`src/rtl/wasm_run_monitor_pkg.sv`:
```
// wasm_run_monitor_pkg: FSM state encoding and error codes shared by the run monitor files.
package wasm_run_monitor_pkg;

   typedef enum logic [1:0] {
      RUNMON_IDLE = 2'd0,
      RUNMON_HOLD = 2'd1,
      RUNMON_RUN  = 2'd2,
      RUNMON_DONE = 2'd3
   } runmon_state_e;

   typedef logic [2:0] runmon_err_t;

   localparam runmon_err_t RUNMON_ERR_NONE         = 3'd0;
   localparam runmon_err_t RUNMON_ERR_INSTR        = 3'd1;
   localparam runmon_err_t RUNMON_ERR_STACK_EXCEED = 3'd2;
   localparam runmon_err_t RUNMON_ERR_EMPTY_POP    = 3'd3;
   localparam runmon_err_t RUNMON_ERR_TIMEOUT      = 3'd4;

endpackage

```
`src/rtl/wasm_fault_encoder.sv`:
```
// wasm_fault_encoder: priority-encodes the core fault bits (instr_error first) into an error code.
module wasm_fault_encoder
   import wasm_run_monitor_pkg::*;
(
   input  logic        i_instr_error,
   input  logic        i_stack_exceed,
   input  logic        i_stack_empty_pop,
   output runmon_err_t o_code,
   output logic        o_any
);
   assign o_any  = i_instr_error | i_stack_exceed | i_stack_empty_pop;
   assign o_code = i_instr_error     ? RUNMON_ERR_INSTR :
                   i_stack_exceed    ? RUNMON_ERR_STACK_EXCEED :
                   i_stack_empty_pop ? RUNMON_ERR_EMPTY_POP : RUNMON_ERR_NONE;
endmodule

```
`src/rtl/wasm_run_monitor.sv`:
```
// wasm_run_monitor: resets the core, times the run, enforces a watchdog budget; WASM_RUN_STATS_EN adds min/max pass cycles.
module wasm_run_monitor
   import wasm_run_monitor_pkg::*;
#(
   parameter int CNT_W          = 32,
   parameter int RUN_CNT_W      = 8,
   parameter int RST_HOLD       = 2,
   parameter int TIMEOUT_CYCLES = 500
) (
   input  logic                 i_clk,
   input  logic                 i_rst_n,
   input  logic                 i_start,
   input  logic                 i_clear,
   input  logic                 i_instr_finish,
   input  logic                 i_instr_error,
   input  logic                 i_stack_exceed,
   input  logic                 i_stack_empty_pop,
   output logic                 o_core_rst_n,
   output logic                 o_busy,
   output logic                 o_done,
   output logic                 o_pass,
   output logic [2:0]           o_err_code,
   output logic [CNT_W-1:0]     o_cycle_cnt,
   output logic [CNT_W-1:0]     o_err_cycle,
`ifdef WASM_RUN_STATS_EN
   output logic [CNT_W-1:0]     o_min_cycles,
   output logic [CNT_W-1:0]     o_max_cycles,
`endif
   output logic [RUN_CNT_W-1:0] o_run_cnt
);
   localparam int                HOLD_W    = $clog2(RST_HOLD + 1);
   localparam logic [HOLD_W-1:0] HOLD_INIT = HOLD_W'(RST_HOLD - 1);
   localparam logic [CNT_W-1:0]  CNT_LAST  = CNT_W'(TIMEOUT_CYCLES - 1);

   runmon_state_e          state_q, state_d;
   logic [HOLD_W-1:0]      hold_q, hold_d;
   logic                   core_rst_n_q, core_rst_n_d;
   logic                   pass_q, pass_d;
   runmon_err_t            err_q, err_d;
   logic [CNT_W-1:0]       cnt_q, cnt_d;
   logic [CNT_W-1:0]       err_cycle_q, err_cycle_d;
   logic [RUN_CNT_W-1:0]   run_cnt_q, run_cnt_d;
   runmon_err_t            fault_code;
   logic                   fault_any;

   wasm_fault_encoder u_fault_enc (
      .i_instr_error     (i_instr_error),
      .i_stack_exceed    (i_stack_exceed),
      .i_stack_empty_pop (i_stack_empty_pop),
      .o_code            (fault_code),
      .o_any             (fault_any)
   );

   // Next-state logic: launch, reset hold, run termination priority and re-arm/clear.
   always_comb begin
      state_d      = state_q;
      hold_d       = hold_q;
      core_rst_n_d = core_rst_n_q;
      pass_d       = pass_q;
      err_d        = err_q;
      cnt_d        = cnt_q;
      err_cycle_d  = err_cycle_q;
      run_cnt_d    = run_cnt_q;
      case (state_q)
         RUNMON_IDLE: begin
            core_rst_n_d = 1'b0;
            if (i_start) begin
               state_d = RUNMON_HOLD;
               hold_d  = HOLD_INIT;
               cnt_d   = '0;
               err_d   = RUNMON_ERR_NONE;
            end
         end
         RUNMON_HOLD: begin
            if (hold_q == '0) begin
               state_d      = RUNMON_RUN;
               core_rst_n_d = 1'b1;
            end else begin
               hold_d = hold_q - HOLD_W'(1);
            end
         end
         RUNMON_RUN: begin
            if (fault_any || i_instr_finish || cnt_q == CNT_LAST) begin
               state_d     = RUNMON_DONE;
               err_cycle_d = cnt_q;
               run_cnt_d   = run_cnt_q + RUN_CNT_W'(1);
               pass_d      = !fault_any && i_instr_finish;
               err_d       = fault_any ? fault_code : i_instr_finish ? RUNMON_ERR_NONE : RUNMON_ERR_TIMEOUT;
            end else begin
               cnt_d = cnt_q + CNT_W'(1);
            end
         end
         default: begin
            if (i_start) begin
               state_d      = RUNMON_HOLD;
               hold_d       = HOLD_INIT;
               core_rst_n_d = 1'b0;
               cnt_d        = '0;
               pass_d       = 1'b0;
               err_d        = RUNMON_ERR_NONE;
            end else if (i_clear) begin
               state_d      = RUNMON_IDLE;
               core_rst_n_d = 1'b0;
               pass_d       = 1'b0;
               err_d        = RUNMON_ERR_NONE;
            end
         end
      endcase
   end

   // State and counter registers with synchronous active-low reset.
   always_ff @(posedge i_clk) begin
      if (!i_rst_n) begin
         state_q      <= RUNMON_IDLE;
         hold_q       <= '0;
         core_rst_n_q <= 1'b0;
         pass_q       <= 1'b0;
         err_q        <= RUNMON_ERR_NONE;
         cnt_q        <= '0;
         err_cycle_q  <= '0;
         run_cnt_q    <= '0;
      end else begin
         state_q      <= state_d;
         hold_q       <= hold_d;
         core_rst_n_q <= core_rst_n_d;
         pass_q       <= pass_d;
         err_q        <= err_d;
         cnt_q        <= cnt_d;
         err_cycle_q  <= err_cycle_d;
         run_cnt_q    <= run_cnt_d;
      end
   end

   assign o_core_rst_n = core_rst_n_q;
   assign o_busy       = (state_q == RUNMON_HOLD) || (state_q == RUNMON_RUN);
   assign o_done       = (state_q == RUNMON_DONE);
   assign o_pass       = pass_q;
   assign o_err_code   = err_q;
   assign o_cycle_cnt  = cnt_q;
   assign o_err_cycle  = err_cycle_q;
   assign o_run_cnt    = run_cnt_q;

`ifdef WASM_RUN_STATS_EN
   logic [CNT_W-1:0] min_q, min_d, max_q, max_d;
   logic             pass_entry;

   assign pass_entry = (state_q == RUNMON_RUN) && (state_d == RUNMON_DONE) && pass_d;

   // Fastest and slowest passing run, sampled on the edge that enters DONE.
   always_comb begin
      min_d = (pass_entry && cnt_q < min_q) ? cnt_q : min_q;
      max_d = (pass_entry && cnt_q > max_q) ? cnt_q : max_q;
   end

   // Statistics registers; min starts saturated so the first pass always lands.
   always_ff @(posedge i_clk) begin
      if (!i_rst_n) begin
         min_q <= '1;
         max_q <= '0;
      end else begin
         min_q <= min_d;
         max_q <= max_d;
      end
   end

   assign o_min_cycles = min_q;
   assign o_max_cycles = max_q;
`endif
endmodule
```
`config.mk`:
```
export PLATFORM = ihp-sg13g2
export DESIGN_NAME = wasm_run_monitor
export DESIGN_NICKNAME = d
export VERILOG_FILES = /design/src/rtl/wasm_run_monitor_pkg.sv /design/src/rtl/wasm_fault_encoder.sv /design/src/rtl/wasm_run_monitor.sv
export SDC_FILE = /design/constraint.sdc
export NUM_CORES = 1
export LEC_CHECK = 0
export ABC_CLOCK_PERIOD_IN_PS = 3900
export BUFFER_PORTS_ARGS = -buffer_cell sg13g2_buf_2
export CORE_UTILIZATION = 48
export DETAILED_ROUTE_END_ITERATION = 10
export PLACE_DENSITY = 0.71
export SYNTH_ARGS = -nofsm -noshare
export SYNTH_HDL_FRONTEND = slang
export SYNTH_SLANG_ARGS = --single-unit
```
`constraint.sdc`:
```
create_clock -name i_clk -period 3.9 [get_ports i_clk]
set_input_delay 0.585 -clock i_clk [delete_from_list [all_inputs] [get_ports i_clk]]
set_output_delay 0.585 -clock i_clk [all_outputs]
set_load 0.01 [all_outputs]
```
# Word level (Yosys, flattened, before mapping)

Index checks and enable logic that the tools add are counted.

Bits in registers: 81
Bits of input ports: 8
Output and inout bits: 79
Word-level logic and storage cells: 72

Add/subtract/negate cells: 3
Equality and inequality tests: 9
Multiplexer cells: 27
Bitwise logic cells: 5
Reduce and logical (&&, ||, !) cells: 20

Operators by type and width:

| kind                    | count |
|---|---|
| $mux W32                | 2 |
| $pmux W32 S2            | 1 |
| $add A32 B1 Y32 const B | 1 |
| $eq A32 B9 Y1 const B   | 1 |
| $mux W3                 | 8 |
| $mux W2                 | 7 |
| $reduce_and A3 Y1       | 4 |
| $ne A2 B2 Y1 const B    | 5 |
| $pmux W3 S3             | 1 |
| $add A8 B1 Y8 const B   | 1 |
| $reduce_and A4 Y1       | 2 |
| $reduce_bool A4 Y1      | 2 |
| $pmux W2 S3             | 1 |
| $eq A2 B2 Y1 const B    | 2 |
| $logic_not A2 Y1        | 2 |
| $mux W1                 | 4 |
| $pmux W2 S2             | 1 |
| $reduce_bool A2 Y1      | 2 |
| $logic_or A1 B1 Y1      | 3 |
| $not A1 Y1              | 3 |
| $pmux W1 S3             | 1 |
| $reduce_bool A3 Y1      | 1 |
| $eq A2 B1 Y1 const B    | 1 |
| $or A1 B1 Y1            | 2 |
| other kinds (6)         | 6 |

# Depth between registers and ports, before layout

Gate-level depths: netlist of run 1.

Word-level depth: 6
Gate-level depth with buffers: 9
Mapped depth without buffers: 5

# Hierarchy

From an unflattened synthesis of run 1, not the netlist that was laid out.

Cells, all modules: 474
Area, all modules: 7769.1 um2

By module, submodules not included:

| module             | times used | cells each | area an instance (um2) | seq. area each (um2) |
|---|---|---|---|---|
| wasm_run_monitor   | 1          | 467        | 7707.4                 | 3968.1 |
| wasm_fault_encoder | 1          | 7          | 61.7                   | 0.0 |

# Least setup slack after synthesis of run 1

OpenSTA, ideal clock, no wires.

Path kind: in2reg
From: in i_instr_error
To: reg cnt_q[2] (netlist: o_cycle_cnt[2])
Setup time: 0.122 ns
Data arrival time: 1.530 ns
Required time: 3.778 ns
Slack: 2.249 ns
Stages: 7
Path through: nor4_1 > buf_2 > nand2_1 > buf_1 > buf_1 > nor3_1 > mux2_1

Cells in the longest elaborated chain, start to end: 6

RTL lines:

| what                             | line                     | source |
|---|---|---|
| start: declaration               | wasm_run_monitor.sv:15   | `input logic i_instr_error,` |
| $or A1 B1 Y1 (2 in series)       | wasm_fault_encoder.sv:11 | `assign o_any = i_instr_error \| i_stack_exceed \| i_stack_empty_pop;` |
| $logic_or A1 B1 Y1 (2 in series) | wasm_run_monitor.sv:83   | `if (fault_any \|\| i_instr_finish \|\| cnt_q == CNT_LAST) begin` |
| $ne A2 B2 Y1 (no line)           | n/a                      |  |
| $reduce_and A3 Y1 (no line)      | n/a                      |  |
| end signal: assignment           | wasm_run_monitor.sv:128  | `cnt_q <= cnt_d;` |
| end: declaration                 | wasm_run_monitor.sv:40   | `logic [CNT_W-1:0] cnt_q, cnt_d;` |

No other way between the ends.
A chain may end at the register's enable or synchronous reset.

# Final worst setup path of run 1

From: reg cnt_q[6] (netlist: o_cycle_cnt[6])
To: reg err_cycle_q[17] (netlist: o_err_cycle[17])

Cells in the longest elaborated chain, start to end: 3

RTL lines:

| what                        | line                    | source |
|---|---|---|
| $eq A32 B9 Y1               | wasm_run_monitor.sv:83  |  |
| $logic_or A1 B1 Y1          | wasm_run_monitor.sv:83  |  |
| $reduce_and A2 Y1 (no line) | n/a                     |  |
| end signal: assignment      | wasm_run_monitor.sv:129 | `err_cycle_q <= err_cycle_d;` |
| end: declaration            | wasm_run_monitor.sv:41  | `logic [CNT_W-1:0] err_cycle_q, err_cycle_d;` |

No other way between the ends.

==> report_table.html, run 1 <==
<table>
<tr><th>Metric</th><th>Value</th></tr>
<tr><th colspan="2">Power and ir drop</th></tr>
<tr><td>Leakage power total</td><td>502.5 nW</td></tr>
<tr><td>Power density of the placed cells</td><td>176.1 mW/mm²</td></tr>
<tr><td>Worst IR drop on VDD</td><td>5936 µV</td></tr>
<tr><th colspan="2">Logic synthesis</th></tr>
<tr><td>Top FF cell, synth</td><td>dfrbpq_1</td></tr>
<tr><td>Commonest cells in the netlist</td><td>and2_1, dfrbpq_1, mux2_1</td></tr>
<tr><td>Proportion of synthesized area in mux cells</td><td>between 10% and 20%</td></tr>
<tr><td>Share of synthesized cell area in and, or, nand and nor gates</td><td>31.79%</td></tr>
<tr><td>Number of synthesis warnings</td><td>1</td></tr>
<tr><td>Fraction of the yosys area taken by sequential cells</td><td>between 40% and 50%</td></tr>
<tr><td>Compound-Gate Fraction of Synth Area</td><td>under 10%</td></tr>
<tr><td>Synth area leaders</td><td>dfrbpq_1, mux2_1, and2_1</td></tr>
<tr><td>Post-synthesis sequential element count</td><td>81</td></tr>
<tr><td>XOR/XNOR Fraction of Synth Area</td><td>0.1629%</td></tr>
<tr><td>Top-area cell type share of the netlist area</td><td>about 45%</td></tr>
<tr><td>Cell with the most instances after synthesis</td><td>and2_1</td></tr>
<tr><td>Library cell occupying the most area in the post-synthesis netlist</td><td>dfrbpq_1</td></tr>
<tr><td>Unique masters post-synth</td><td>30</td></tr>
<tr><td>Cells after synthesis</td><td>551</td></tr>
<tr><td>Area of the mapped netlist</td><td>0.008911 mm²</td></tr>
<tr><td>Synthesized area divided by synthesized cell count</td><td>16.17 µm²</td></tr>
<tr><td>Main combinational cell family by area after synthesis</td><td>simple AND/OR/NAND/NOR gates</td></tr>
<tr><th colspan="2">Critical path</th></tr>
<tr><td>Number of cells on the critical path</td><td>7</td></tr>
<tr><td>Required time of the worst setup path</td><td>between 4000 and 5000 ps</td></tr>
<tr><td>Critical path origin</td><td>o_cycle_cnt[6]</td></tr>
<tr><td>Classification of the worst setup path</td><td>register to register</td></tr>
<tr><td>Maximum cell stage delay along the critical path</td><td>roughly 420 ps</td></tr>
<tr><td>Top cell family by delay on the critical path</td><td>simple AND/OR/NAND/NOR gates</td></tr>
<tr><td>Crit path cell chain</td><td>and4_1 &gt; and4_1 &gt; nand4_1 &gt; a21oi_1 &gt; buf_1 &gt; buf_1 &gt; mux2_1</td></tr>
<tr><td>Data arrival time of the critical path</td><td>approximately 2400 ps</td></tr>
<tr><td>Buffer and inverter count on the worst path</td><td>2</td></tr>
<tr><td>CP endpoint</td><td>o_err_cycle[17]</td></tr>
<tr><td>Kind of capture point of the worst setup path</td><td>register</td></tr>
<tr><td>Reg2Reg Capture Point</td><td>o_err_cycle[17]</td></tr>
<tr><td>Crit-path slowest cell</td><td>a21oi_1</td></tr>
<tr><td>Worst R2R Setup Slack</td><td>1780 ps</td></tr>
<tr><td>R2r worst-path depth</td><td>7</td></tr>
<tr><td>Critical register-to-register path startpoint</td><td>o_cycle_cnt[6]</td></tr>
<tr><td>Nature of the critical path startpoint</td><td>register</td></tr>
<tr><td>Worst-path fanout max</td><td>8</td></tr>
<tr><th colspan="2">STA</th></tr>
<tr><td>Maximum frequency from static timing analysis</td><td>470.9 MHz</td></tr>
<tr><td>Post-route fraction of the period consumed by the critical path</td><td>54.45%</td></tr>
<tr><td>Max Slew Vio Count</td><td>0</td></tr>
<tr><td>Final Critical Period</td><td>2124 ps</td></tr>
<tr><td>Max-fanout violation count</td><td>1</td></tr>
<tr><td>Final Skew</td><td>4.743 ps</td></tr>
<tr><td>Final sum of negative setup slack</td><td>0 ps</td></tr>
<tr><td>Setup repair after global routing missed its margin</td><td>false</td></tr>
<tr><td>Transition time at the pin with the least slew margin</td><td>about 440 ps</td></tr>
<tr><td>Final Hold Viols</td><td>0</td></tr>
<tr><td>Worst rel slew slack</td><td>82.57%</td></tr>
<tr><td>Number of setup violations in the final report</td><td>0</td></tr>
<tr><th colspan="2">Placed design</th></tr>
<tr><td>Cell area after placement</td><td>between 0.01 and 0.015 mm²</td></tr>
<tr><td>Post-detailed-placement half-perimeter wirelength</td><td>14560 µm</td></tr>
<tr><td>GP Congestion</td><td>0.5198</td></tr>
<tr><td>Number of port buffers</td><td>86</td></tr>
<tr><th colspan="2">Clock tree</th></tr>
<tr><td>Clock transition at the registers of the reported paths</td><td>around 30 ps</td></tr>
<tr><td>Post-CTS Setup Repair Bufs</td><td>0</td></tr>
<tr><td>Resized cells post-CTS</td><td>0</td></tr>
<tr><td>Clock tree from TritonCTS</td><td>done</td></tr>
<tr><td>Hold buffer count at CTS</td><td>0</td></tr>
<tr><td>Worst-skew pair later-pin latency</td><td>approximately 340 ps</td></tr>
<tr><td>Sinks on Clock Net</td><td>81</td></tr>
<tr><td>TritonCTS Buffers</td><td>17</td></tr>
<tr><td>Buffer type at the clock tree root</td><td>buf_4</td></tr>
<tr><td>Number of H-tree levels</td><td>4</td></tr>
<tr><td>Clock tree buffer depth</td><td>2</td></tr>
<tr><th colspan="2">Global routing</th></tr>
<tr><td>Global-route usage over all layers</td><td>8.928%</td></tr>
<tr><td>Vias in the first global route</td><td>roughly 4500</td></tr>
<tr><td>Pin count of the biggest net entering global routing</td><td>17</td></tr>
<tr><td>Number of antenna violations at the first check in global routing</td><td>0</td></tr>
<tr><td>Wire length of the first global-routing pass</td><td>30120 µm</td></tr>
<tr><td>GRT overflow</td><td>0</td></tr>
<tr><th colspan="2">Cells and area</th></tr>
<tr><td>Layout overhead on the synthesized area</td><td>19.20%</td></tr>
<tr><td>Layout Nets</td><td>745</td></tr>
<tr><td>Filler cell count in the final layout</td><td>1013</td></tr>
<tr><td>Fraction of final layout cells with drive strength greater than 1</td><td>14.27%</td></tr>
<tr><td>Final instance area</td><td>roughly 0.011 mm²</td></tr>
<tr><td>Count of inserted antenna diode cells</td><td>0</td></tr>
<tr><td>Footprint of the multi-input gates</td><td>between 0.004 and 0.005 mm²</td></tr>
<tr><td>Sequential cell area</td><td>approximately 0.004 mm²</td></tr>
<tr><th colspan="2">Min path</th></tr>
<tr><td>Launch instance of the worst min-delay path</td><td>hold_q[1]</td></tr>
<tr><td>Number of stages on the worst hold path</td><td>1</td></tr>
<tr><td>Hold Path Class</td><td>register to register</td></tr>
<tr><th colspan="2">Route</th></tr>
<tr><td>Post-detailed-routing wire length</td><td>18780 µm</td></tr>
<tr><td>Number of iterations in the first detailed-routing pass</td><td>4</td></tr>
<tr><td>DRC violations left</td><td>0</td></tr>
<tr><td>Total Metal4 wirelength after detailed routing</td><td>about 980 µm</td></tr>
<tr><td>Length of routed wiring on Metal2</td><td>9581 µm</td></tr>
<tr><td>Metal3 Routed Length</td><td>8212 µm</td></tr>
<tr><td>Violation count after the first detailed-route iteration</td><td>322</td></tr>
<tr><td>Routed wire per std cell</td><td>about 25 µm</td></tr>
<tr><td>Remaining number of nets flagged by the antenna check after routing</td><td>0</td></tr>
<tr><td>Avg Vias per Cell</td><td>6.039</td></tr>
<tr><td>Detailed-route via count</td><td>4529</td></tr>
<tr><th colspan="2">Floorplan</th></tr>
<tr><td>Core area</td><td>between 0.015 and 0.02 mm²</td></tr>
<tr><td>DIE WIDTH</td><td>roughly 170 µm</td></tr>
<tr><td>Boundary Pins</td><td>just under 90</td></tr>
<tr><td>Die span in y</td><td>171.3 µm</td></tr>
<tr><td>Number of tapcells</td><td>0</td></tr>
<tr><td>Number of rows created at floorplan</td><td>35</td></tr>
<tr><td>Initial cell density of the core</td><td>49.58%</td></tr>
<tr><td>Overall die area</td><td>0.02933 mm²</td></tr>
<tr><th colspan="2">Outcome</th></tr>
<tr><td>Status</td><td>finished, violations left</td></tr>
<tr><td>Failing checks</td><td>fanout limit</td></tr>
<tr><th colspan="2">Run</th></tr>
<tr><td>Count of max-cap constraint violations</td><td>0</td></tr>
</table>
worst min-delay path by stage:
stage	slack (ps)	end
final	300	hold_q[1]
after global routing	310	hold_q[1]
after CTS	300	hold_q[1]
after detailed placement	290	hold_q[1]
after global placement	290	hold_q[1]
after floorplan	270	hold_q[1]
cell usage in the layout (no fill, tap or decap), types with 16 or more instances in the layout:
cell      count
a21oi_1      21
and2_1       91
buf_1        56
buf_2        86
buf_8        16
dfrbpq_1     81
inv_1        29
mux2_1       52
nand2_1      25
nand3_1      30
nand4_1      34
nor2_1       38
nor4_1       18
o21ai_1      23
tiehi        81
logic make-up (layout without fill, tap and decap cells):
family / count (synthesis) / after routing
and+or+nand+nor: 292 / 292
buffers and inverters: 69 / 188
xor gates and xnor gates: 1 / 1
other: 1 / 81
DFF: 81 / 81
muxes: 52 / 52
AOI/OAI and AO/OA: 55 / 55
metrics by stage:
step	hold slack [ps]	utilization (%)	instances	worst slack, ps	power, mW
after global placement	285.4	56.47	718	1689	1.325
final	295.0	59.10	750	1777	1.871
after CTS	302.0	59.10	750	1729	1.887
after detailed placement	290.4	56.47	718	1610	1.328
after global routing	313.5	59.10	750	1585	1.940
after floorplan	271.1	-	631	2249	1.282
layer usage:
| layer | up-vias | share of wire [%] | global-route usage (%) |
|---|---|---|---|
| Metal3 | 173 | 44 | 13.31 |
| Metal1 | 2313 | - | - |
| Metal2 | 2041 | 51 | 23.06 |
| Metal4 | 2 | 5.2 | 0.4348 |
| Metal5 | - | 0.016 | 0 |
flip-flops by register name, summed over array words and instances, names as in the netlist:
| name | flops |
|---|---|
| o_err_code | 3 |
| hold_q | 2 |
| o_err_cycle | 32 |
| state_q | 2 |
| o_pass | 1 |
| o_run_cnt | 8 |
| o_cycle_cnt | 32 |
| o_core_rst_n | 1 |
worst reg2reg max path: cells and delay by family (launching register included):
| kind | cells | stage delay [ps] |
|---|---|---|
| AO/OA/AOI/OAI | 1 | 420 |
| buffers and inverters | 2 | 490 |
| flip-flops | 1 | 250 |
| AND/OR/NAND/NOR | 3 | 650 |
| multiplexers | 1 | 200 |
final cells by class:
type / instances / area share, %
Clock inverter: 15 / 0.7687
Tie cell: 81 / 5.535
Sequential cell: 81 / 37.36
Timing Repair Buffer: 142 / 11.17
Inverter: 14 / 0.7175
Multi-Input combinational cell: 400 / 40.76
Clock buffer: 17 / 3.690
power by group:
group / internal (mW) / switching, mW
combinational: 0.0574 / 0.0954
sequential: 1.15 / 0.0161
clock: 0.321 / 0.233
(Power assumes the default switching activity.)
==> run 2, diff against run 1 <==
--- a/config.mk
+++ b/config.mk
@@ -5,7 +5,7 @@
 export SDC_FILE = /design/constraint.sdc
 export NUM_CORES = 1
 export LEC_CHECK = 0
-export ABC_CLOCK_PERIOD_IN_PS = 3900
+export ABC_CLOCK_PERIOD_IN_PS = 2000
 export BUFFER_PORTS_ARGS = -buffer_cell sg13g2_buf_2
 export CORE_UTILIZATION = 48
 export DETAILED_ROUTE_END_ITERATION = 10
==> constraint.sdc (replaced) <==
create_clock -name i_clk -period 2 [get_ports i_clk]
set_input_delay 0.3 -clock i_clk [delete_from_list [all_inputs] [get_ports i_clk]]
set_output_delay 0.3 -clock i_clk [all_outputs]
set_load 0.01 [all_outputs]
==> report_table.html, run 2 (synthesized netlist as in run 1, its figures left out) <==
<table>
<tr><th>Metric</th><th>Value</th></tr>
<tr><th colspan="2">Outcome</th></tr>
<tr><td>Status</td><td>finished, violations left</td></tr>
<tr><td>Failing checks</td><td>fanout limit</td></tr>
<tr><th colspan="2">Power and ir drop</th></tr>
<tr><td>Power spent charging and discharging nets</td><td>694.0 µW (+100%)</td></tr>
<tr><td>Leakage power total</td><td>498.0 nW (-0.91%)</td></tr>
<tr><td>Switching power as a share of total power</td><td>18.87% (+0.43 points)</td></tr>
<tr><td>Clock network power share</td><td>29.8% (about the same)</td></tr>
<tr><td>Total Power</td><td>3.677 mW (+97%)</td></tr>
<tr><td>Worst IR drop on VDD</td><td>5980 µV (+0.75%)</td></tr>
<tr><td>Logic gate share of total power</td><td>8.5% (+0.3 points)</td></tr>
<tr><td>Internal power consumption</td><td>2.983 mW (+96%)</td></tr>
<tr><td>Flop pwr share</td><td>61.7% (-0.5 points)</td></tr>
<tr><td>Power density of the placed cells</td><td>342.7 mW/mm² (+95%)</td></tr>
<tr><th colspan="2">Min path</th></tr>
<tr><td>Hold Path Class</td><td>primary input to register</td></tr>
<tr><th colspan="2">Floorplan</th></tr>
<tr><td>DIE WIDTH</td><td>171.3 µm (unchanged)</td></tr>
<tr><td>Overall die area</td><td>0.02933 mm² (unchanged)</td></tr>
<tr><td>Number of tapcells</td><td>0 (unchanged)</td></tr>
<tr><td>Core area</td><td>0.01797 mm² (unchanged)</td></tr>
<tr><td>Die span in y</td><td>171.3 µm (unchanged)</td></tr>
<tr><td>Initial cell density of the core</td><td>49.58% (unchanged)</td></tr>
<tr><td>Number of rows created at floorplan</td><td>35 (unchanged)</td></tr>
<tr><td>Boundary Pins</td><td>87 (unchanged)</td></tr>
<tr><th colspan="2">Cells and area</th></tr>
<tr><td>Non-filler instance count after layout</td><td>760 (+1.3%)</td></tr>
<tr><td>Most frequent cells in the layout</td><td>and2_1, buf_2, dfrbpq_1, tiehi, buf_1</td></tr>
<tr><td>Final instance area</td><td>0.01073 mm² (+1.0%)</td></tr>
<tr><td>Count of inserted antenna diode cells</td><td>0 (unchanged)</td></tr>
<tr><td>Most common library cell in the layout ignoring fill and taps</td><td>and2_1</td></tr>
<tr><td>Layout overhead on the synthesized area</td><td>20.44%</td></tr>
<tr><td>Layout Nets</td><td>755 (+1.3%)</td></tr>
<tr><td>Fraction of final layout cells with drive strength greater than 1</td><td>15.00% (+0.73 points)</td></tr>
<tr><th colspan="2">Route</th></tr>
<tr><td>Avg Vias per Cell</td><td>6.026 (-0.20%)</td></tr>
<tr><td>Number of iterations in the first detailed-routing pass</td><td>4 (unchanged)</td></tr>
<tr><td>Routed wire per std cell</td><td>25.10 µm (+0.23%)</td></tr>
<tr><td>Violation count after the first detailed-route iteration</td><td>284 (-12%)</td></tr>
<tr><td>DRC violations left</td><td>0 (unchanged)</td></tr>
<tr><td>Detailed-route via count</td><td>4580 (+1.1%)</td></tr>
<tr><td>Remaining number of nets flagged by the antenna check after routing</td><td>0 (unchanged)</td></tr>
<tr><td>Post-detailed-routing wire length</td><td>19070 µm (+1.6%)</td></tr>
<tr><th colspan="2">Run</th></tr>
<tr><td>Count of max-cap constraint violations</td><td>0 (unchanged)</td></tr>
<tr><th colspan="2">Critical path</th></tr>
<tr><td>Nature of the critical path startpoint</td><td>register</td></tr>
<tr><td>Classification of the worst setup path</td><td>register to register</td></tr>
<tr><td>Required time of the worst setup path</td><td>2220 ps (-1900 ps)</td></tr>
<tr><td>Worst-path fanout max</td><td>8 (unchanged)</td></tr>
<tr><td>Data arrival time of the critical path</td><td>1930 ps (-420 ps)</td></tr>
<tr><td>Kind of capture point of the worst setup path</td><td>register</td></tr>
<tr><th colspan="2">STA</th></tr>
<tr><td>Max Slew Vio Count</td><td>0 (unchanged)</td></tr>
<tr><td>Post-route fraction of the period consumed by the critical path</td><td>85.37% (+31 points)</td></tr>
<tr><td>Final sum of negative setup slack</td><td>0 ps (unchanged)</td></tr>
<tr><td>Number of setup violations in the final report</td><td>0 (unchanged)</td></tr>
<tr><td>Worst rel slew slack</td><td>85.59% (+3.0 points)</td></tr>
<tr><td>Transition time at the pin with the least slew margin</td><td>361.3 ps (-75.65 ps)</td></tr>
<tr><td>Final Skew</td><td>14.12 ps (+9.379 ps)</td></tr>
<tr><td>Maximum frequency from static timing analysis</td><td>585.7 MHz (+24%)</td></tr>
<tr><td>Final Hold Viols</td><td>0 (unchanged)</td></tr>
<tr><td>Setup slack of the critical path after layout</td><td>292.5 ps (-1484 ps)</td></tr>
<tr><td>Final Critical Period</td><td>1707 ps (-416.0 ps)</td></tr>
<tr><td>Setup repair after global routing missed its margin</td><td>false</td></tr>
<tr><td>Max-fanout violation count</td><td>1 (unchanged)</td></tr>
<tr><th colspan="2">Clock tree</th></tr>
<tr><td>Clock transition at the registers of the reported paths</td><td>40 ps (about the same)</td></tr>
<tr><td>TritonCTS Buffers</td><td>17 (unchanged)</td></tr>
<tr><td>Clock tree buffer depth</td><td>2 (unchanged)</td></tr>
<tr><td>Number of H-tree levels</td><td>4 (unchanged)</td></tr>
<tr><td>Resized cells post-CTS</td><td>0 (unchanged)</td></tr>
<tr><td>Sinks on Clock Net</td><td>81 (unchanged)</td></tr>
<tr><td>Post-CTS Setup Repair Bufs</td><td>0 (unchanged)</td></tr>
<tr><td>Buffer type at the clock tree root</td><td>buf_4</td></tr>
<tr><td>Clock tree from TritonCTS</td><td>done</td></tr>
<tr><td>Worst-skew pair later-pin latency</td><td>350 ps (about the same)</td></tr>
<tr><td>Hold buffer count at CTS</td><td>0 (unchanged)</td></tr>
<tr><th colspan="2">Global routing</th></tr>
<tr><td>Number of antenna violations at the first check in global routing</td><td>0 (unchanged)</td></tr>
<tr><td>GRT overflow</td><td>0 (unchanged)</td></tr>
<tr><td>Vias in the first global route</td><td>4539 (+1.1%)</td></tr>
<tr><td>Global-route usage over all layers</td><td>9.027% (+0.099 points)</td></tr>
<tr><td>Wire length of the first global-routing pass</td><td>30210 µm (+0.29%)</td></tr>
<tr><td>Pin count of the biggest net entering global routing</td><td>17 (unchanged)</td></tr>
<tr><th colspan="2">Placed design</th></tr>
<tr><td>Placement-stage worst setup slack</td><td>291.3 ps (-1319 ps)</td></tr>
<tr><td>Number of port buffers</td><td>86 (unchanged)</td></tr>
<tr><td>Post-detailed-placement half-perimeter wirelength</td><td>14750 µm (+1.4%)</td></tr>
<tr><td>Cell area after placement</td><td>0.01026 mm² (+1.1%)</td></tr>
<tr><td>Cells after DPL</td><td>728 (+1.4%)</td></tr>
<tr><td>GP Congestion</td><td>0.5249 (+0.98%)</td></tr>
</table>
==> run 2: layout make-up <==
type                       instances  area (µm²)
inverter                          14       76.20
multi-input combinational        400        4329
fill                             993        7239
tie                               81       587.9
clock buffer                      17       391.9
sequential                        81        3968
clock inverter                    15       81.65
timing repair buffer             152        1297
==> run 2: power groups by stage <==
stage	Clock (mW)	Combinational, mW	Sequential (mW)
5_1_grt	1.18	0.349	2.27
3_3_place_gp	0	0.302	2.29
6_report	1.10	0.311	2.27
4_1_cts	1.12	0.310	2.27
3_5_place_dp	0	0.309	2.29
2_1_floorplan	0	0.217	2.28
==> run 2: critical path: stages (launching register included) <==
cell,delay (ps)
dfrbpq_1,260
and4_1,230
and4_1,190
nand4_1,180
buf_1,150
buf_1,160
buf_1,150
a221oi_1,150
or3_1,120
==> run 2: worst paths after layout <==
path	cells after the start	end	slack, ps	startpoint
worst max-delay path	8	o_cycle_cnt[24]	290	o_cycle_cnt[6]
worst min-delay path	3	o_pass	170	i_instr_finish
worst max register to register	8	o_cycle_cnt[24]	290	o_cycle_cnt[6]
worst min register to register	1	hold_q[1]	300	hold_q[1]
==> run 2: metal layers <==
metal / GRT usage [%] / wire [µm] / share of wire, % / vias up
Metal5: 0 / 20 / 0.10 / -
Metal4: 0.5745 / 1062 / 5.6 / 4
Metal3: 13.58 / 8401 / 44 / 175
Metal2: 23.01 / 9589 / 50 / 2066
Metal1: - / - / - / 2335
==> run 2: stage by stage <==
stage / utilization, % / hold slack [ps]
2_1_floorplan: - / 271.1
3_3_place_gp: 57.08 / 285.7
3_5_place_dp: 57.08 / 294.1
4_1_cts: 59.72 / 163.4
5_1_grt: 59.72 / 166.5
6_report: 59.72 / 169.0
==> run 3, diff against run 2 <==
--- a/config.mk
+++ b/config.mk
@@ -5,11 +5,12 @@
 export SDC_FILE = /design/constraint.sdc
 export NUM_CORES = 1
 export LEC_CHECK = 0
-export ABC_CLOCK_PERIOD_IN_PS = 2000
+export ABC_AREA = 1
+export ABC_CLOCK_PERIOD_IN_PS = 2100
 export BUFFER_PORTS_ARGS = -buffer_cell sg13g2_buf_2
 export CORE_UTILIZATION = 48
 export DETAILED_ROUTE_END_ITERATION = 10
-export PLACE_DENSITY = 0.71
+export PLACE_DENSITY = 0.74
 export SYNTH_ARGS = -nofsm -noshare
 export SYNTH_HDL_FRONTEND = slang
 export SYNTH_SLANG_ARGS = --single-unit
==> constraint.sdc (replaced) <==
create_clock -name i_clk -period 2.1 [get_ports i_clk]
set_input_delay 0.315 -clock i_clk [delete_from_list [all_inputs] [get_ports i_clk]]
set_output_delay 0.315 -clock i_clk [all_outputs]
set_load 0.01 [all_outputs]
==> report_table.html, run 3 <==
<table>
<tr><th>Metric</th><th>Value</th></tr>
<tr><th colspan="2">STA</th></tr>
<tr><td>Worst hold-check slack</td><td>195.4 ps (+26.39 ps)</td></tr>
<tr><td>Final sum of negative setup slack</td><td>0 ps (unchanged)</td></tr>
<tr><td>Number of setup violations in the final report</td><td>0 (unchanged)</td></tr>
<tr><td>Setup repair after global routing missed its margin</td><td>false</td></tr>
<tr><td>Final Critical Period</td><td>1765 ps (+57.06 ps)</td></tr>
<tr><td>Worst rel slew slack</td><td>88.42% (+2.8 points)</td></tr>
<tr><td>Transition time at the pin with the least slew margin</td><td>290.3 ps (-71.01 ps)</td></tr>
<tr><td>Max-fanout violation count</td><td>1 (unchanged)</td></tr>
<tr><td>Final Skew</td><td>4.241 ps (-9.880 ps)</td></tr>
<tr><td>Maximum frequency from static timing analysis</td><td>566.7 MHz (-3.2%)</td></tr>
<tr><td>Setup slack of the critical path after layout</td><td>335.5 ps (+42.94 ps)</td></tr>
<tr><td>Final Hold Viols</td><td>0 (unchanged)</td></tr>
<tr><td>Post-route fraction of the period consumed by the critical path</td><td>84.02% (-1.3 points)</td></tr>
<tr><td>Max Slew Vio Count</td><td>0 (unchanged)</td></tr>
<tr><th colspan="2">Clock tree</th></tr>
<tr><td>Resized cells post-CTS</td><td>0 (unchanged)</td></tr>
<tr><td>Clock tree buffer depth</td><td>2 (unchanged)</td></tr>
<tr><td>Post-CTS Setup Repair Bufs</td><td>0 (unchanged)</td></tr>
<tr><td>Sinks on Clock Net</td><td>81 (unchanged)</td></tr>
<tr><td>Number of H-tree levels</td><td>4 (unchanged)</td></tr>
<tr><td>Clock transition at the registers of the reported paths</td><td>40 ps (about the same)</td></tr>
<tr><td>Clock tree from TritonCTS</td><td>done</td></tr>
<tr><td>Hold buffer count at CTS</td><td>0 (unchanged)</td></tr>
<tr><td>TritonCTS Buffers</td><td>17 (unchanged)</td></tr>
<tr><td>Worst-skew pair later-pin latency</td><td>330 ps (-20 ps)</td></tr>
<tr><td>Buffer type at the clock tree root</td><td>buf_4</td></tr>
<tr><th colspan="2">Logic synthesis</th></tr>
<tr><td>Synthesized area divided by synthesized cell count</td><td>15.40 µm² (-4.8%)</td></tr>
<tr><td>Compound-Gate Fraction of Synth Area</td><td>16.06% (+10 points)</td></tr>
<tr><td>XOR/XNOR Fraction of Synth Area</td><td>1.428% (+1.3 points)</td></tr>
<tr><td>Number of synthesis warnings</td><td>1 (unchanged)</td></tr>
<tr><td>Area of the mapped netlist</td><td>0.007116 mm² (-20%)</td></tr>
<tr><td>Share of synthesized cell area in and, or, nand and nor gates</td><td>19.89% (-12 points)</td></tr>
<tr><td>Top FF cell, synth</td><td>dfrbpq_1</td></tr>
<tr><td>Top-area cell type share of the netlist area</td><td>55.76% (+11 points)</td></tr>
<tr><td>Main combinational cell family by area after synthesis</td><td>simple AND/OR/NAND/NOR gates</td></tr>
<tr><td>Cells after synthesis</td><td>462 (-16%)</td></tr>
<tr><td>Synth area leaders</td><td>dfrbpq_1, a21oi_1, o21ai_1</td></tr>
<tr><td>Library cell occupying the most area in the post-synthesis netlist</td><td>dfrbpq_1</td></tr>
<tr><td>Proportion of synthesized area in mux cells</td><td>0% (-11 points)</td></tr>
<tr><td>Commonest cells in the netlist</td><td>dfrbpq_1, a21oi_1, inv_1</td></tr>
<tr><td>Cell with the most instances after synthesis</td><td>dfrbpq_1</td></tr>
<tr><td>Fraction of the yosys area taken by sequential cells</td><td>55.76% (+11 points)</td></tr>
<tr><td>Post-synthesis sequential element count</td><td>81 (unchanged)</td></tr>
<tr><td>Unique masters post-synth</td><td>25 (-17%)</td></tr>
<tr><th colspan="2">Placed design</th></tr>
<tr><td>GP Congestion</td><td>0.4936 (-6.0%)</td></tr>
<tr><td>Cells after DPL</td><td>640 (-12%)</td></tr>
<tr><td>Number of port buffers</td><td>86 (unchanged)</td></tr>
<tr><td>Placement-stage worst setup slack</td><td>326.9 ps (+35.66 ps)</td></tr>
<tr><td>Post-detailed-placement half-perimeter wirelength</td><td>11620 µm (-21%)</td></tr>
<tr><td>Cell area after placement</td><td>0.008582 mm² (-16%)</td></tr>
<tr><th colspan="2">Cells and area</th></tr>
<tr><td>Layout Nets</td><td>667 (-12%)</td></tr>
<tr><td>Fin util</td><td>63.64% (+3.9 points)</td></tr>
<tr><td>Layout overhead on the synthesized area</td><td>27.26%</td></tr>
<tr><td>Non-filler instance count after layout</td><td>672 (-12%)</td></tr>
<tr><td>Final instance area</td><td>0.009056 mm² (-16%)</td></tr>
<tr><td>Count of inserted antenna diode cells</td><td>0 (unchanged)</td></tr>
<tr><td>Fraction of final layout cells with drive strength greater than 1</td><td>17.41% (+2.4 points)</td></tr>
<tr><td>Most common library cell in the layout ignoring fill and taps</td><td>buf_2</td></tr>
<tr><td>Most frequent cells in the layout</td><td>buf_2, dfrbpq_1, tiehi</td></tr>
<tr><th colspan="2">Floorplan</th></tr>
<tr><td>Overall die area</td><td>0.02457 mm² (-16%)</td></tr>
<tr><td>Number of tapcells</td><td>0 (unchanged)</td></tr>
<tr><td>DIE WIDTH</td><td>156.8 µm (-8.5%)</td></tr>
<tr><td>Core area</td><td>0.01423 mm² (-21%)</td></tr>
<tr><td>Boundary Pins</td><td>87 (unchanged)</td></tr>
<tr><td>Die span in y</td><td>156.8 µm (-8.5%)</td></tr>
<tr><td>Initial cell density of the core</td><td>50.01% (+0.43 points)</td></tr>
<tr><td>Number of rows created at floorplan</td><td>31 (-11%)</td></tr>
<tr><th colspan="2">Critical path</th></tr>
<tr><td>Crit path cell chain</td><td>nand2_2 &gt; nor2_2 &gt; inv_1 &gt; nor4_1 &gt; nand2_1 &gt; nand2_1 &gt; nand2_1 &gt; buf_1 &gt; buf_1 &gt; buf_1 &gt; buf_1 &gt; o21ai_1 &gt; a21oi_1</td></tr>
<tr><td>Nature of the critical path startpoint</td><td>register</td></tr>
<tr><td>Classification of the worst setup path</td><td>register to register</td></tr>
<tr><td>Data arrival time of the critical path</td><td>1970 ps (+40 ps)</td></tr>
<tr><td>Number of cells on the critical path</td><td>13 (+5)</td></tr>
<tr><td>Crit-path slowest cell</td><td>dfrbpq_1</td></tr>
<tr><td>Critical register-to-register path startpoint</td><td>o_cycle_cnt[5]</td></tr>
<tr><td>Top cell family by delay on the critical path</td><td>buffers and inverters</td></tr>
<tr><td>Kind of capture point of the worst setup path</td><td>register</td></tr>
<tr><td>R2r worst-path depth</td><td>13 (+5)</td></tr>
<tr><td>Critical path origin</td><td>o_cycle_cnt[5]</td></tr>
<tr><td>Required time of the worst setup path</td><td>2310 ps (+90 ps)</td></tr>
<tr><td>Buffer and inverter count on the worst path</td><td>5 (+2)</td></tr>
<tr><td>Worst-path fanout max</td><td>8 (unchanged)</td></tr>
<tr><td>Most frequent cell on the critical path</td><td>buf_1</td></tr>
<tr><td>Maximum cell stage delay along the critical path</td><td>240 ps (-20 ps)</td></tr>
<tr><th colspan="2">Global routing</th></tr>
<tr><td>Global-route usage over all layers</td><td>8.181% (-0.85 points)</td></tr>
<tr><td>GRT overflow</td><td>0 (unchanged)</td></tr>
<tr><td>Pin count of the biggest net entering global routing</td><td>17 (unchanged)</td></tr>
<tr><td>Vias in the first global route</td><td>3629 (-20%)</td></tr>
<tr><td>Number of antenna violations at the first check in global routing</td><td>0 (unchanged)</td></tr>
<tr><td>Wire length of the first global-routing pass</td><td>22820 µm (-24%)</td></tr>
<tr><th colspan="2">Route</th></tr>
<tr><td>Violation count after the first detailed-route iteration</td><td>254 (-11%)</td></tr>
<tr><td>Number of iterations in the first detailed-routing pass</td><td>5 (+1)</td></tr>
<tr><td>Avg Vias per Cell</td><td>5.405 (-10%)</td></tr>
<tr><td>Routed wire per std cell</td><td>21.71 µm (-13%)</td></tr>
<tr><td>DRC violations left</td><td>0 (unchanged)</td></tr>
<tr><td>Detailed-route via count</td><td>3632 (-21%)</td></tr>
<tr><td>Remaining number of nets flagged by the antenna check after routing</td><td>0 (unchanged)</td></tr>
<tr><td>Post-detailed-routing wire length</td><td>14590 µm (-24%)</td></tr>
<tr><th colspan="2">Outcome</th></tr>
<tr><td>Status</td><td>finished, violations left</td></tr>
<tr><td>Failing checks</td><td>fanout limit</td></tr>
<tr><th colspan="2">Min path</th></tr>
<tr><td>Launch instance of the worst min-delay path</td><td>i_instr_finish</td></tr>
<tr><td>Number of stages on the worst hold path</td><td>3 (unchanged)</td></tr>
<tr><td>Hold Path Class</td><td>primary input to register</td></tr>
<tr><th colspan="2">Power and ir drop</th></tr>
<tr><td>Power density of the placed cells</td><td>390.1 mW/mm² (+14%)</td></tr>
<tr><td>Total Power</td><td>3.532 mW (-3.9%)</td></tr>
<tr><td>Worst IR drop on VDD</td><td>6775 µV (+13%)</td></tr>
<tr><td>Leakage power total</td><td>362.7 nW (-27%)</td></tr>
<tr><th colspan="2">Run</th></tr>
<tr><td>Count of max-cap constraint violations</td><td>0 (unchanged)</td></tr>
</table>
run 3: cell count changes after synthesis, sizes merged, moves of 27 or more:
cell   change
and2      -90
inv       +47
a21oi     +42
nand2     +37
mux2      -52
buf       -35
o21ai     +27
run 3: area by class of cell:
class                   instances  area [µm²]
clock buffers                  17       391.9
clock inverters                15       81.65
repair buffers                118        1034
fillers                       763        5175
multi-input cells             299        2660
flip-flops and latches         81        3968
inverters                      61       332.0
tie cells                      81       587.9
run 3: power breakdown:
part / internal [mW] / switching, mW / total (mW)
combinational: 0.102 / 0.184 / 0.286
sequential: 2.20 / 0.0323 / 2.23
clock: 0.595 / 0.417 / 1.01
total: 2.90 / 0.634 / 3.53
run 3: worst paths after layout:
| kind | to | slack, ps |
|---|---|---|
| worst min register to register | o_err_cycle[8] | 280 |
| worst max-delay path | o_err_cycle[0] | 340 |
| worst max register to register | o_err_cycle[0] | 340 |
| worst min-delay path | o_pass | 200 |
run 3: routing by layer:
metal / wire length (µm) / part of all wire [%] / vias to the layer above / global-route usage (%)
Metal1: - / - / 1927 / -
Metal2: 7667 / 53 / 1590 / 21.11
Metal3: 6258 / 43 / 113 / 12.52
Metal4: 636 / 4.4 / 2 / 0.03709
Metal5: 29 / 0.20 / - / 0
run 3: tightest hold or removal path, stage by stage:
cell	delay [ps]
buf_2	70
nand4_1	50
a21oi_1	60
run 3: logic make-up (layout without fill, tap and decap cells):
group / after synthesis / in the layout
AO/OA/AOI/OAI: 122 / 122
XOR/XNOR: 7 / 7
buffers and inverters: 81 / 211
flip-flops: 81 / 81
other: 1 / 81
AND/OR/NAND/NOR: 170 / 170
